**config.mk**
```make
export PLATFORM = asap7
export DESIGN_NAME = grid_mem_arbiter
export DESIGN_NICKNAME = d
export VERILOG_FILES = /design/src/rtl/grid_pkg.sv /design/src/rtl/grid_clear_seq.sv /design/src/rtl/grid_mem_arbiter.sv
export SDC_FILE = /design/constraint.sdc
export NUM_CORES = 1
export LEC_CHECK = 0
export BUFFER_PORTS_ARGS = -buffer_cell BUFx2_ASAP7_75t_R
export CAP_MARGIN = 20
export CORE_ASPECT_RATIO = 0.8
export CORE_MARGIN = 0.5
export CORE_UTILIZATION = 43
export CORNER = WC
export CTS_CLUSTER_SIZE = 40
export DETAILED_ROUTE_END_ITERATION = 8
export HOLD_SLACK_MARGIN = 6.0
export PLACE_DENSITY = 0.86
export SLEW_MARGIN = 5
export SYNTH_ARGS = -nofsm -noshare
export SYNTH_HDL_FRONTEND = slang
export SYNTH_SLANG_ARGS = --single-unit
```
**constraint.sdc**
```tcl
# times in ps, capacitances in fF
create_clock -name gfx_clk -period 340 [get_ports gfx_clk]
set_input_delay 34 -clock gfx_clk [delete_from_list [all_inputs] [get_ports gfx_clk]]
set_output_delay 34 -clock gfx_clk [all_outputs]
set_load 2 [all_outputs]
```
**src/rtl/grid_pkg.sv**
```systemverilog
// Shared sizing and clear-sequencer state type for the grid memory blocks.
package grid_pkg;
  localparam int ROWS   = 20;
  localparam int COLS   = 14;
  localparam int ADDR_W = 5;

  typedef enum logic [0:0] {
    IDLE  = 1'b0,
    CLEAR = 1'b1
  } clr_state_e;
endpackage

```
**src/rtl/grid_clear_seq.sv**
```systemverilog
// Grid clear sequencer: walks rows 0..ROWS-1 issuing zero writes, pausing
// whenever the arbiter gives the slot to the display.
module grid_clear_seq
  import grid_pkg::*;
#(
  parameter int ROWS = grid_pkg::ROWS
) (
  input  logic              gfx_clk,
  input  logic              rst,
  input  logic              start_i,
  input  logic              yield_i,
  output logic              busy_o,
  output logic              we_o,
  output logic [ADDR_W-1:0] row_o
);

  localparam logic [ADDR_W-1:0] LAST_ROW = ADDR_W'(ROWS - 1);

  clr_state_e        state_q;
  logic              busy_q;
  logic [ADDR_W-1:0] row_q;

  always_ff @(posedge gfx_clk) begin
    if (rst) begin
      state_q <= IDLE;
      busy_q  <= 1'b0;
      row_q   <= '0;
    end else begin
      case (state_q)
        IDLE: begin
          if (start_i) begin
            state_q <= CLEAR;
            busy_q  <= 1'b1;
            row_q   <= '0;
          end
        end
        CLEAR: begin
          // A yielded cycle leaves the counter parked on the same row.
          if (!yield_i) begin
            if (row_q == LAST_ROW) begin
              state_q <= IDLE;
              busy_q  <= 1'b0;
              row_q   <= '0;
            end else begin
              row_q <= row_q + ADDR_W'(1);
            end
          end
        end
        default: begin
          state_q <= IDLE;
          busy_q  <= 1'b0;
          row_q   <= '0;
        end
      endcase
    end
  end

  assign busy_o = busy_q;
  assign we_o   = busy_q && !yield_i;
  assign row_o  = row_q;

endmodule

```
**src/rtl/grid_mem_arbiter.sv**
```systemverilog
// Single-port grid RAM arbiter: display fetch > clear sequencer > game logic,
// one RAM access per cycle, out-of-grid addresses never reach the RAM.
module grid_mem_arbiter
  import grid_pkg::*;
#(
  parameter int ROWS = grid_pkg::ROWS,
  parameter int COLS = grid_pkg::COLS
) (
  input  logic              gfx_clk,
  input  logic              rst,
  input  logic              disp_fetch,
  input  logic [ADDR_W-1:0] disp_addr,
  output logic [COLS-1:0]   disp_data,
  output logic              disp_overrun,
  input  logic              game_req,
  input  logic              game_we,
  input  logic [ADDR_W-1:0] game_addr,
  input  logic [COLS-1:0]   game_wdata,
  output logic              game_gnt,
  output logic              game_rvalid,
  output logic [COLS-1:0]   game_rdata,
  input  logic              clr_start,
  output logic              clr_busy,
  output logic [ADDR_W-1:0] mem_addr,
  output logic              mem_we,
  output logic [COLS-1:0]   mem_wdata,
  input  logic [COLS-1:0]   mem_rdata
);

  function automatic logic in_grid(input logic [ADDR_W-1:0] a);
    return 32'(a) < ROWS;
  endfunction

  logic              pend_q, pend_d;
  logic              overrun_q, overrun_d;
  logic              inflight_q;
  logic              disp_oob_q;
  logic              rvalid_q;
  logic              game_oob_q;
  logic [ADDR_W-1:0] disp_addr_q;
  logic [COLS-1:0]   disp_data_q;

  logic              disp_issue;
  logic              clr_we;
  logic [ADDR_W-1:0] clr_row;

  // A new display read waits until the previous one has returned its data,
  // so each fetch owns the mem_rdata cycle that follows its issue.
  assign disp_issue = pend_q && !inflight_q;

  grid_clear_seq #(
    .ROWS(ROWS)
  ) u_clear (
    .gfx_clk (gfx_clk),
    .rst     (rst),
    .start_i (clr_start),
    .yield_i (disp_issue),
    .busy_o  (clr_busy),
    .we_o    (clr_we),
    .row_o   (clr_row)
  );

  // An arriving fetch also holds off the game so the display wins the next slot.
  assign game_gnt = !rst && game_req && !disp_fetch && !pend_q && !clr_busy;

  always_comb begin
    mem_addr  = '0;
    mem_we    = 1'b0;
    mem_wdata = '0;
    if (!rst) begin
      if (disp_issue) begin
        if (in_grid(disp_addr_q)) mem_addr = disp_addr_q;
      end else if (clr_we) begin
        mem_we   = 1'b1;
        mem_addr = clr_row;
      end else if (game_gnt && in_grid(game_addr)) begin
        mem_addr  = game_addr;
        mem_we    = game_we;
        mem_wdata = game_wdata;
      end
    end
  end

  always_comb begin
    pend_d    = pend_q;
    overrun_d = overrun_q;
    if (disp_fetch) begin
      pend_d = 1'b1;
      if (pend_q && !disp_issue) overrun_d = 1'b1;
    end else if (disp_issue) begin
      pend_d = 1'b0;
    end
  end

  always_ff @(posedge gfx_clk) begin
    if (rst) begin
      pend_q      <= 1'b0;
      overrun_q   <= 1'b0;
      inflight_q  <= 1'b0;
      rvalid_q    <= 1'b0;
      disp_data_q <= '0;
    end else begin
      pend_q     <= pend_d;
      overrun_q  <= overrun_d;
      inflight_q <= disp_issue;
      rvalid_q   <= game_gnt && !game_we;
      if (inflight_q) disp_data_q <= disp_oob_q ? '0 : mem_rdata;
    end
  end

  always_ff @(posedge gfx_clk) begin
    if (disp_fetch) disp_addr_q <= disp_addr;
    disp_oob_q <= !in_grid(disp_addr_q);
    game_oob_q <= !in_grid(game_addr);
  end

  assign disp_data    = disp_data_q;
  assign disp_overrun = overrun_q;
  assign game_rvalid  = rvalid_q;
  assign game_rdata   = (rvalid_q && !game_oob_q) ? mem_rdata : '0;

endmodule
```
Word level (Yosys, flattened, before mapping). Cells that the tools add are included. W data, S select, Z words.

Flip-flop bits (word level): 32. Output and inout bits: 52. Word-level logic and storage cells: 72.

Magnitude comparators: 2. Bitwise gates (word level): 1. Muxes and demuxes: 29. Add/subtract/negate cells: 1. Reductions and logical operators: 24. Equality and inequality tests: 4.

Operators by type and width (count): $mux W14 (6); $mux W5 (8); $mux W1 (12); $logic_and A1 B1 Y1 (10); $logic_not A1 Y1 (10); $lt A5 B5 Y1 const B (2); $pmux W5 S2 (1); $ne A2 B2 Y1 const B (3); $add A5 B1 Y5 const B (1); $eq A5 B5 Y1 const B (1); $pmux W1 S2 (2); $reduce_and A2 Y1 (2); $reduce_and A3 Y1 (1); $reduce_bool A2 Y1 (1); $not A1 Y1 (1).

Logic depth before layout (Yosys ltp). Gate-level depths: netlist of the first run.

Depth in word-level cells: 10. Gate-level depth with buffers: 6. Mapped depth without buffers: 4.

Hierarchy. A second synthesis of the first run with hierarchy kept.

Cell total of the unflattened synthesis: 217. Area total of the unflattened synthesis: 26.419 µm².

By module, submodules not included: grid_mem_arbiter (times used 1, cells an instance 168, area each 20.295 µm²); grid_clear_seq (times used 1, cells an instance 49, area each 6.124 µm²).

Worst setup path before layout of the first run. No wires, ideal clock.

Kind: register to output. Start point: register pend_q. End point: output port mem_addr[4]. Path buffers: 0. Arrival: 303.2 ps. Stages on the path, launching flop included: 5. Setup slack: 2.8 ps. Path through: DFFHQNx1 > AND2x4 > AND5x2 > AO221x1 > AND2x4.

Cells in the longest elaborated chain, start to end: 8. Elaborated cells on any way between the ends: 11. Those cells by class: 4 x mux; 7 x reduce/logical.

RTL lines: from (decl) (RTL line grid_mem_arbiter.sv:34) `logic pend_q, pend_d;`; from (signal assigned) (RTL line grid_mem_arbiter.sv:103) `pend_q <= pend_d;`; $logic_not A1 Y1 (RTL line grid_mem_arbiter.sv:64) `assign game_gnt = !rst && game_req && !disp_fetch && !pend_q && !clr_busy;`; $logic_and A1 B1 Y1 (2 in series) (RTL line grid_mem_arbiter.sv:64); $logic_and A1 B1 Y1 (RTL line grid_mem_arbiter.sv:76) `end else if (game_gnt && in_grid(game_addr)) begin`; $mux W5 (RTL line grid_mem_arbiter.sv:76); $mux W5 (RTL line grid_mem_arbiter.sv:73) `end else if (clr_we) begin`; $mux W5 (*) (RTL line grid_mem_arbiter.sv:71) `if (disp_issue) begin`; $mux W5 (*) (RTL line grid_mem_arbiter.sv:70) `if (!rst) begin`; to (decl) (RTL line grid_mem_arbiter.sv:24) `output logic [ADDR_W-1:0] mem_addr,`.

Mark *: on every way between the ends. The rest lies on a longest branch, timed or not.

Final worst setup path of the first run.
Start point: register pend_q. End point: output port mem_addr[2].

Same word-level chain as after synthesis.

==> results.json, run 1 <==
{
  "nNetsFinal": 375,
  "tightest_slew_ps": 91.7,
  "die-area_um2": 75.3,
  "design.core.area_um2": 57.6,
  "cts_root_buf": "BUFx2",
  "synth_top_area_share": 0.369,
  "synth_common_cells": "36 x AND2x2, 32 x DFFHQNx1, 31 x INVx1",
  "stdcell_count": 382,
  "hpwl_um": 435,
  "wl_um": 590,
  "relSlewSlack": 0.713,
  "rsz0062_at_grt": "yes",
  "grt_usage": 0.100,
  "hp-class": "primary input to register",
  "yosysWarningCount": 1,
  "syn_area_um2": 25.3,
  "multi_input_area_um2": 13.3,
  "yosysSeqAreaShare": 0.369,
  "setup_viol": 27,
  "post-route-min-period_ps": 407,
  "final_hold_viol_count": 0,
  "clk_latency_ps": 77,
  "ios": 96,
  "path_clk_slew_ps": 49,
  "finalCritPeriodShare": 1.20,
  "clockBufferDepth": 2,
  "synth_async_sr_flop_share": 0,
  "cp.required_ps": 306,
  "yosysUniqueCellTypes": 30,
  "p_per_area_mw_per_mm2": 5640,
  "ant_nets": 0,
  "io_buffers": 95,
  "cts_tree": "done",
  "total_power_w": 0.000209,
  "final_area_um2": 37.1,
  "vias": 2257,
  "path_class": "register to output pin",
  "wl_per_cell_um": 1.54,
  "synth_cells": 208,
  "status": "finished, violations left",
  "worst_slack_ps": -66.5,
  "placed_cells": 349,
  "ys_top_cells_by_area": "DFFHQNx1 37%, AND2x2 12%, AO22x1 7.3%",
  "clock-sinks": 32,
  "yosysMostFrequentCell": "AND2x2",
  "first_global_vias": 2190,
  "die_x_um": 9.58,
  "drv_cap": 0,
  "grt_pass1_wl_um": 919,
  "layout-drive-gt1-share": 0.602,
  "power.leakage_nw": 558,
  "synth_seq_cells": 32,
  "drtIter0Drc": 46,
  "violations": "negative setup slack",
  "grt_max_degree": 31,
  "crit_fanout": 5,
  "diodes": 0,
  "ys.flop_type": "DFFHQNx1",
  "area_delta_synth_final_pct": 46.5,
  "via_per_inst": 5.91,
  "drc": 0,
  "row_count": 25,
  "arrival_ps": 373,
  "start_util": 0.439,
  "overflow": 0,
  "regArea_um2": 9.35,
  "syn_avg_cell_area_um2": 0.122,
  "report.final.slew_viol_count": 0,
  "setup_tns_ps": -1397,
  "postPlaceCellArea_um2": 33.3,
  "end_kind": "output pin",
  "cp-start-kind": "register",
  "timing.fmax_mhz": 2460,
  "fp.dieH_um": 7.86,
  "skew_ps": 7.16,
  "ir_drop_v": 0.00244,
  "cts_made_buffers": 5,
  "gp_congestion": 0.529,
  "n_fill_cell": 291,
  "firstDrtPassIters": 4,
  "h-tree-depth": 2,
  "syn_nets": 252,
  "yosys.area.top_type": "DFFHQNx1"
}
## registers in the layout, indices dropped and copies added (netlist names)
register         cells
disp_data           14
game_rvalid          1
game_oob_q           1
disp_oob_q           1
u_clear.state_q      1
disp_addr_q          5
disp_overrun         1
u_clear.row_o        5
pend_q               1
u_clear.busy_o       1
inflight_q           1
## final cells by class
type | instances | area share
Clock buffer | 8 | 0.0268
Inverter | 33 | 0.0417
Multi-Input combinational cell | 127 | 0.360
Sequential cell | 32 | 0.252
Tap cell | 50 | 0.0393
Timing Repair Buffer | 132 | 0.280
## report_power, final
part	switching, W	internal [W]	total [W]
clock	0.0000298	0.0000411	0.0000709
sequential	0.00000314	0.0000919	0.0000951
combinational	0.0000189	0.0000235	0.0000429
## worst max-delay path, cell delays in order, from the launching register on
cell	delay (ps)
DFFHQNx1	93
BUFx3	42
INVx4	19
AND4x1	47
AO21x1	27
AO32x1	36
BUFx3	30
## per-layer routing
layer / track usage / up-vias / routed length [um]
M7: 0 / - / 0
M6: 0 / 0 / 0
M5: 0.0461 / 0 / 27
M4: 0.0379 / 44 / 80
M3: 0.188 / 174 / 270
M2: 0.219 / 1099 / 211
M1: - / 940 / -
## stage by stage
stage	hold slack, ps	setup slack, ps	util
floorplan	40.8	2.82	-
global route	7.14	-81.7	0.644
finish	11.1	-66.5	0.644
CTS	9.49	-67.5	0.623
detailed placement	71.4	2.48	0.578
global placement	71.2	9.13	0.578
## layout by cell type, fill, tap and decap left out
master	count
BUFx2	123
NAND2x2	1
NAND2x1	3
AND4x2	1
OR2x4	2
XNOR2x2	1
AO21x1	9
AO221x1	1
AOI21x1	2
OAI21x1	4
OR4x1	3
DFFHQNx1	31
DFFHQNx2	1
INVx4	1
OR3x1	1
AOI221x1	1
BUFx4f	2
AO22x1	14
INVx1	29
OA211x2	2
BUFx6f	9
AND3x1	20
BUFx24	1
INVx3	1
AO32x1	5
INVx2	2
OA21x2	7
AND4x1	3
AO33x2	1
AND5x2	2
AND2x4	3
NOR2x1	6
AND2x2	35
BUFx3	5
## kinds of logic (layout without fill, tap and decap cells)
kind of cell	after synthesis	after routing	share of synthesized area
xor+xnor	1	1	0.00634
buf+inv	49	173	0.116
simple gates	80	80	0.297
compound gates	46	46	0.212
flops	32	32	0.369
## final timing paths
kind              slack [ps]           start  cells after the start               end
setup / recovery         -67          pend_q                      6       mem_addr[2]
hold / removal            11    game_addr[4]                      4        game_oob_q
setup reg to reg         -41          pend_q                      7  u_clear.row_o[4]
hold reg to reg           89  disp_addr_q[3]                      1        disp_oob_q
## repair_timing
item / in CTS / in global routing
hold buffers: 11 / 5
pin swaps: 9 / 6
endpoints found under the hold margin: 11 / 5
setup buffers: 2 / 7
gates resized for setup: 17 / 10
setup endpoints to repair: 37 / 41
Note: power is estimated with default switching activity, not from simulation.
==> run 2, diff against run 1 <==
- CORE_UTILIZATION: 43 -> 44
- PLACE_DENSITY: 0.86 -> 0.87
- SYNTH_HIERARCHICAL: unset -> 1
- SYNTH_MINIMUM_KEEP_SIZE: unset -> 0
==> run 2 against run 1 <==
  * The run still ends with negative setup slack unresolved
  * Sequential share of layout area decreased by 1.2 points
  * Synthesized area increased by 4.4%
  * Worst setup slack got worse by 27 ps
  * Utilization increased by 2.9 points
  * Count of clock-buffer cells in the layout decreased by 1
  * Register-to-register slack got worse by 6 ps
  * Via count increased by 7.9%
  * Sequential power about the same
  * Cell count increased by 4.2%
  * Largest cell class unchanged
  * Highest routed layer unchanged
==> results.json, run 2 <==
{
  "cp-start-kind": "register",
  "firstDrtPassIters": 3,
  "nNetsFinal": 391,
  "finalCritPeriodShare": 1.28,
  "relSlewSlack": 0.707,
  "io_buffers": 95,
  "end_kind": "output pin",
  "status": "finished, violations left",
  "ff2ff_path_depth": 9,
  "clock-sinks": 32,
  "cp.required_ps": 306,
  "area_delta_synth_final_pct": 47.6,
  "min_to": "u_clear/row_o[2]",
  "hpwl_um": 469,
  "hold_path_startpoint": "clr_start",
  "first_global_vias": 2243,
  "die-area_um2": 76.6,
  "syn_area_um2": 26.4,
  "yosysWarningCount": 33,
  "layout_commonest_cell": "BUFx2",
  "rsz0062_at_grt": "yes",
  "power.leakage_nw": 633,
  "start_util": 0.456,
  "r2r_start": "pend_q",
  "path_clk_slew_ps": 48,
  "arrival_ps": 400,
  "clk_latency_ps": 74,
  "synth_async_sr_flop_share": 0,
  "overflow": 0,
  "fp.dieH_um": 7.93,
  "ios": 96,
  "regToRegSetupSlack_ps": -47,
  "clockBufferDepth": 2,
  "gp_congestion": 0.535,
  "ys_top_cells_by_area": "DFFHQNx1 35%, AND3x1 9.9%, AND2x2 7.9%",
  "yosys.area.top_type": "DFFHQNx1",
  "ant_nets": 0,
  "setup_viol": 25,
  "final_hold_viol_count": 0,
  "final_cell_mix": "107 x BUFx2, 31 x DFFHQNx1, 30 x AND3x1",
  "synth_top_area_share": 0.353,
  "diodes": 0,
  "grt_usage": 0.0980,
  "drv_cap": 0,
  "cts_made_buffers": 5,
  "via_per_inst": 6.12,
  "largest_register_ffs": 14,
  "wl_per_cell_um": 1.53,
  "holdPathStages": 3,
  "synth_cells": 217,
  "critPathLaunch": "pend_q",
  "wl_um": 610,
  "vias": 2436,
  "layout-drive-gt1-share": 0.603,
  "design.core.area_um2": 58.0,
  "synth_seq_cells": 32,
  "post-route-min-period_ps": 434,
  "die_x_um": 9.66,
  "h-tree-depth": 2,
  "ir_drop_v": 0.00171,
  "report.final.slew_viol_count": 0,
  "path_class": "register to output pin",
  "stdcell_count": 398,
  "tightest_slew_ps": 93.8,
  "placed_cells": 367,
  "yosysSeqAreaShare": 0.353,
  "grt_max_degree": 18,
  "syn_nets": 261,
  "timing.fmax_mhz": 2310,
  "crit_fanout": 8,
  "cts_tree": "done",
  "hp-class": "primary input to register",
  "row_count": 25,
  "yosysUniqueCellTypes": 30,
  "cts_root_buf": "BUFx2",
  "synth_common_cells": "32 x DFFHQNx1, 31 x INVx1, 30 x AND3x1",
  "worst_slack_ps": -93.7,
  "violations": "negative setup slack",
  "n_fill_cell": 304,
  "drc": 0,
  "p_per_area_mw_per_mm2": 4960,
  "r2r_end": "u_clear/row_o[3]",
  "skew_ps": 7.08,
  "final_core_util": 0.673,
  "grt_pass1_wl_um": 935,
  "drtIter0Drc": 36,
  "syn_avg_cell_area_um2": 0.122,
  "ys.flop_type": "DFFHQNx1",
  "yosysMostFrequentCell": "DFFHQNx1"
}
[run 2: cell count changes after synthesis, sizes merged, moves of 2 or more]
cell,delta
OA21,+7
BUF,-3
AND3,+23
INV,+3
AND2,-14
OR2,-2
AO21,+3
AO32,-5
[run 2: kinds of logic (layout without fill, tap and decap cells)]
group	after synthesis	count (layout)	share of synthesized area
AO/OA/AOI/OAI	48	48	0.205
XOR/XNOR	2	2	0.0127
buffers and inverters	49	180	0.124
flip-flops	32	32	0.353
AND/OR/NAND/NOR	86	86	0.306
[run 2: worst max-delay path by stage]
| stage | end | slack (ps) | cells past startpoint |
|---|---|---|---|
| floorplan | u_clear/row_o[4] | -62 | 8 |
| global placement | mem_wdata[3] | -2 | 5 |
| detailed placement | u_clear/row_o[3] | -10 | 8 |
| CTS | mem_addr[0] | -99 | 6 |
| global route | mem_addr[0] | -107 | 5 |
| finish | mem_addr[0] | -94 | 5 |
[run 2: layout make-up]
cell class | count | area, um^2 | area share
inverters | 36 | 1.82 | 0.0467
multi-input cells | 136 | 13.9 | 0.356
flip-flops and latches | 32 | 9.35 | 0.240
clock inverters | 1 | 0.0729 | 0.00187
repair buffers | 136 | 11.8 | 0.303
well taps | 50 | 1.46 | 0.0374
clock buffers | 7 | 0.598 | 0.0153
[run 2: power breakdown]
part / internal (W) / total, W / switching [W] / leakage, nW
Clock: 0.0000210 / 0.0000500 / 0.0000290 / 9.55
Sequential: 0.0000918 / 0.0000952 / 0.00000327 / 87.2
Combinational: 0.0000270 / 0.0000483 / 0.0000207 / 536
[run 2: through the flow]
stage	setup slack (ps)	power, W	cell area, um^2	TNS, ps	hold WS, ps
floorplan	-62.4	0.000125	26.6	-567	36.3
global placement	-2.22	0.000139	35.0	-24.9	71.0
detailed placement	-10.2	0.000140	35.0	-108	71.2
CTS	-98.7	0.000193	38.3	-1992	6.03
global route	-107	0.000199	39.0	-2271	6.88
finish	-93.7	0.000194	39.0	-1922	11.3
[run 2: what timing repair did]
item,in CTS,in global routing
pin swaps,24,8
setup buffers,6,5
gates cloned,1,0
hold endpoints to repair,7,4
endpoints found under the setup margin,37,39
gates resized for setup,47,7
hold buffers,9,4
[run 2: critical path, cell delays in order, from the launching register on]
cell	delay, ps
DFFHQNx1	96
BUFx3	38
AND5x2	77
AND3x1	44
OA211x2	42
BUFx6f	26
[run 2: layer usage]
metal / vias to the layer above / track usage / wire (um)
M7: - / 0 / 0
M6: 0 / 0 / 0
M5: 0 / 0.0389 / 37
M4: 60 / 0.0271 / 67
M3: 176 / 0.193 / 286
M2: 1214 / 0.215 / 218
M1: 986 / - / -
==> run 3, diff against run 2 <==
- ABC_CLOCK_PERIOD_IN_PS: unset -> 425
- CORE_UTILIZATION: 44 -> 48
- PLACE_DENSITY: 0.87 -> 0.89
- clock period: 340 -> 425 ps (I/O delays scaled with it)
==> run 3 against run 2 <==
  * The flow still finishes with violations (negative setup slack)
  * Global-route usage up 0.14 points
  * Wire length fell by 3.6%
  * Via count is 4.5% lower
  * Clock skew is 1.2 ps higher
  * Clock power is 22% higher
  * Combinational power decreased by 28%
  * Cell count shrank 5.5%
  * Hold slack better by 2.0 ps
  * Critical path depth rose by 2
  * Count of clock-buffer cells in the layout unchanged
  * Largest cell class unchanged
==> results.json, run 3 (synthesis gave the netlist of run 2 again) <==
{
  "status": "finished, violations left",
  "violations": "negative setup slack",
  "final_cell_mix": "95 x BUFx2, 32 x DFFHQNx1, 30 x AND3x1",
  "final_area_um2": 37.7,
  "cp-start-kind": "register",
  "design.core.area_um2": 53.2,
  "largest_register_ffs": 14,
  "cts_tree": "done",
  "end_kind": "output pin",
  "row_count": 24,
  "rsz0062_at_grt": "yes",
  "finalCritPeriodShare": 1.05,
  "worst_slack_ps": -20.7,
  "die_x_um": 9.29,
  "clockBufferDepth": 2,
  "crit_fanout": 12,
  "die-area_um2": 71.0,
  "drc": 0,
  "ir_drop_v": 0.00164,
  "clk_latency_ps": 76,
  "cts_root_buf": "BUFx2",
  "post-route-min-period_ps": 446,
  "timing.fmax_mhz": 2240,
  "ios": 96,
  "via_per_inst": 6.19,
  "layout-drive-gt1-share": 0.573,
  "grt_usage": 0.0994,
  "h-tree-depth": 2,
  "cp.required_ps": 383,
  "final_hold_viol_count": 0,
  "tightest_slew_ps": 156,
  "total_power_w": 0.000172,
  "grt_pass1_wl_um": 908,
  "arrival_ps": 403,
  "layout_commonest_cell": "BUFx2",
  "path_clk_slew_ps": 52,
  "clock-sinks": 32,
  "ant_nets": 0,
  "placed_cells": 352,
  "power.leakage_nw": 605,
  "io_buffers": 95,
  "pre_cts_slack_ps": 9.81,
  "start_util": 0.497,
  "first_global_vias": 2239,
  "path_class": "register to output pin",
  "nNetsFinal": 371,
  "skew_ps": 8.31,
  "p_per_area_mw_per_mm2": 4570,
  "overflow": 0,
  "wl_per_cell_um": 1.56,
  "gp_congestion": 0.528,
  "n_fill_cell": 257,
  "postPlaceCellArea_um2": 33.7,
  "relSlewSlack": 0.512,
  "diodes": 0,
  "wl_um": 588,
  "vias": 2326,
  "firstDrtPassIters": 2,
  "grt_max_degree": 18,
  "hp-class": "primary input to register",
  "hpwl_um": 439,
  "area_delta_synth_final_pct": 42.9,
  "fp.dieH_um": 7.64,
  "cts_made_buffers": 5,
  "stdcell_count": 376,
  "drtIter0Drc": 30,
  "report.final.slew_viol_count": 0,
  "drv_cap": 0,
  "setup_viol": 20
}
-- run 3: cell count changes in the layout (fill, tap and decap cells not counted), moves of 2 or more --
cell / previous run / this run
AND3x4: 0 / 3
BUFx3: 10 / 7
BUFx6f: 24 / 19
BUFx4f: 2 / 0
AND3x2: 13 / 10
BUFx2: 107 / 95
-- run 3: final timing paths --
| kind | start | to | slack (ps) | cells after the start |
|---|---|---|---|---|
| worst max-delay path | pend_q | mem_addr[0] | -21 | 7 |
| worst min-delay path | disp_addr[4] | disp_addr_q[4] | 13 | 3 |
| worst max register to register | pend_q | u_clear/row_o[4] | 20 | 8 |
| worst min register to register | disp_addr_q[3] | disp_oob_q | 82 | 1 |
-- run 3: final cells by class --
cell class	count	area [um^2]	share of cell area
multi-input cells	136	14.2	0.376
repair buffers	116	9.94	0.263
flip-flops and latches	32	9.33	0.247
inverters	36	1.81	0.0479
well taps	48	1.40	0.0371
clock buffers	7	1.01	0.0267
clock inverters	1	0.0729	0.00193
-- run 3: timing repair --
action / in CTS / in global routing
endpoints found under the setup margin: 20 / 20
resized for setup: 35 / 16
cloned: 1 / 0
hold buffers: 5 / 1
hold endpoints to repair: 4 / 1
pin swaps: 12 / 10
setup buffers: 6 / 3
-- run 3: worst max-delay path: stages, from the launching register on --
cell and delay (ps):
DFFHQNx1 95, INVx2 23, NAND2x2 26, INVx4 16, BUFx3 44, AO21x1 39, OA211x2 53, BUFx6f 31
-- run 3: through the flow --
| step | hold WS [ps] | utilization | TNS, ps |
|---|---|---|---|
| floorplan | 44.8 | - | 0 |
| global placement | 79.6 | 0.633 | 0 |
| detailed placement | 79.9 | 0.633 | 0 |
| CTS | 10.5 | 0.690 | -178 |
| global route | 7.04 | 0.710 | -498 |
| finish | 13.3 | 0.710 | -171 |
-- run 3: per-layer routing --
metal	up-vias	track usage	wire (um)
M5	0	0.0428	37
M7	-	0	0
M2	1155	0.208	220
M1	945	-	-
M4	55	0.0344	57
M6	0	0	0
M3	171	0.197	273
-- run 3: where the power goes --
part	switching (W)	total [W]	internal, W
Sequential	0.00000301	0.0000765	0.0000734
Combinational	0.0000156	0.0000350	0.0000190
Clock	0.0000245	0.0000609	0.0000363
Total	0.0000431	0.000172	0.000129
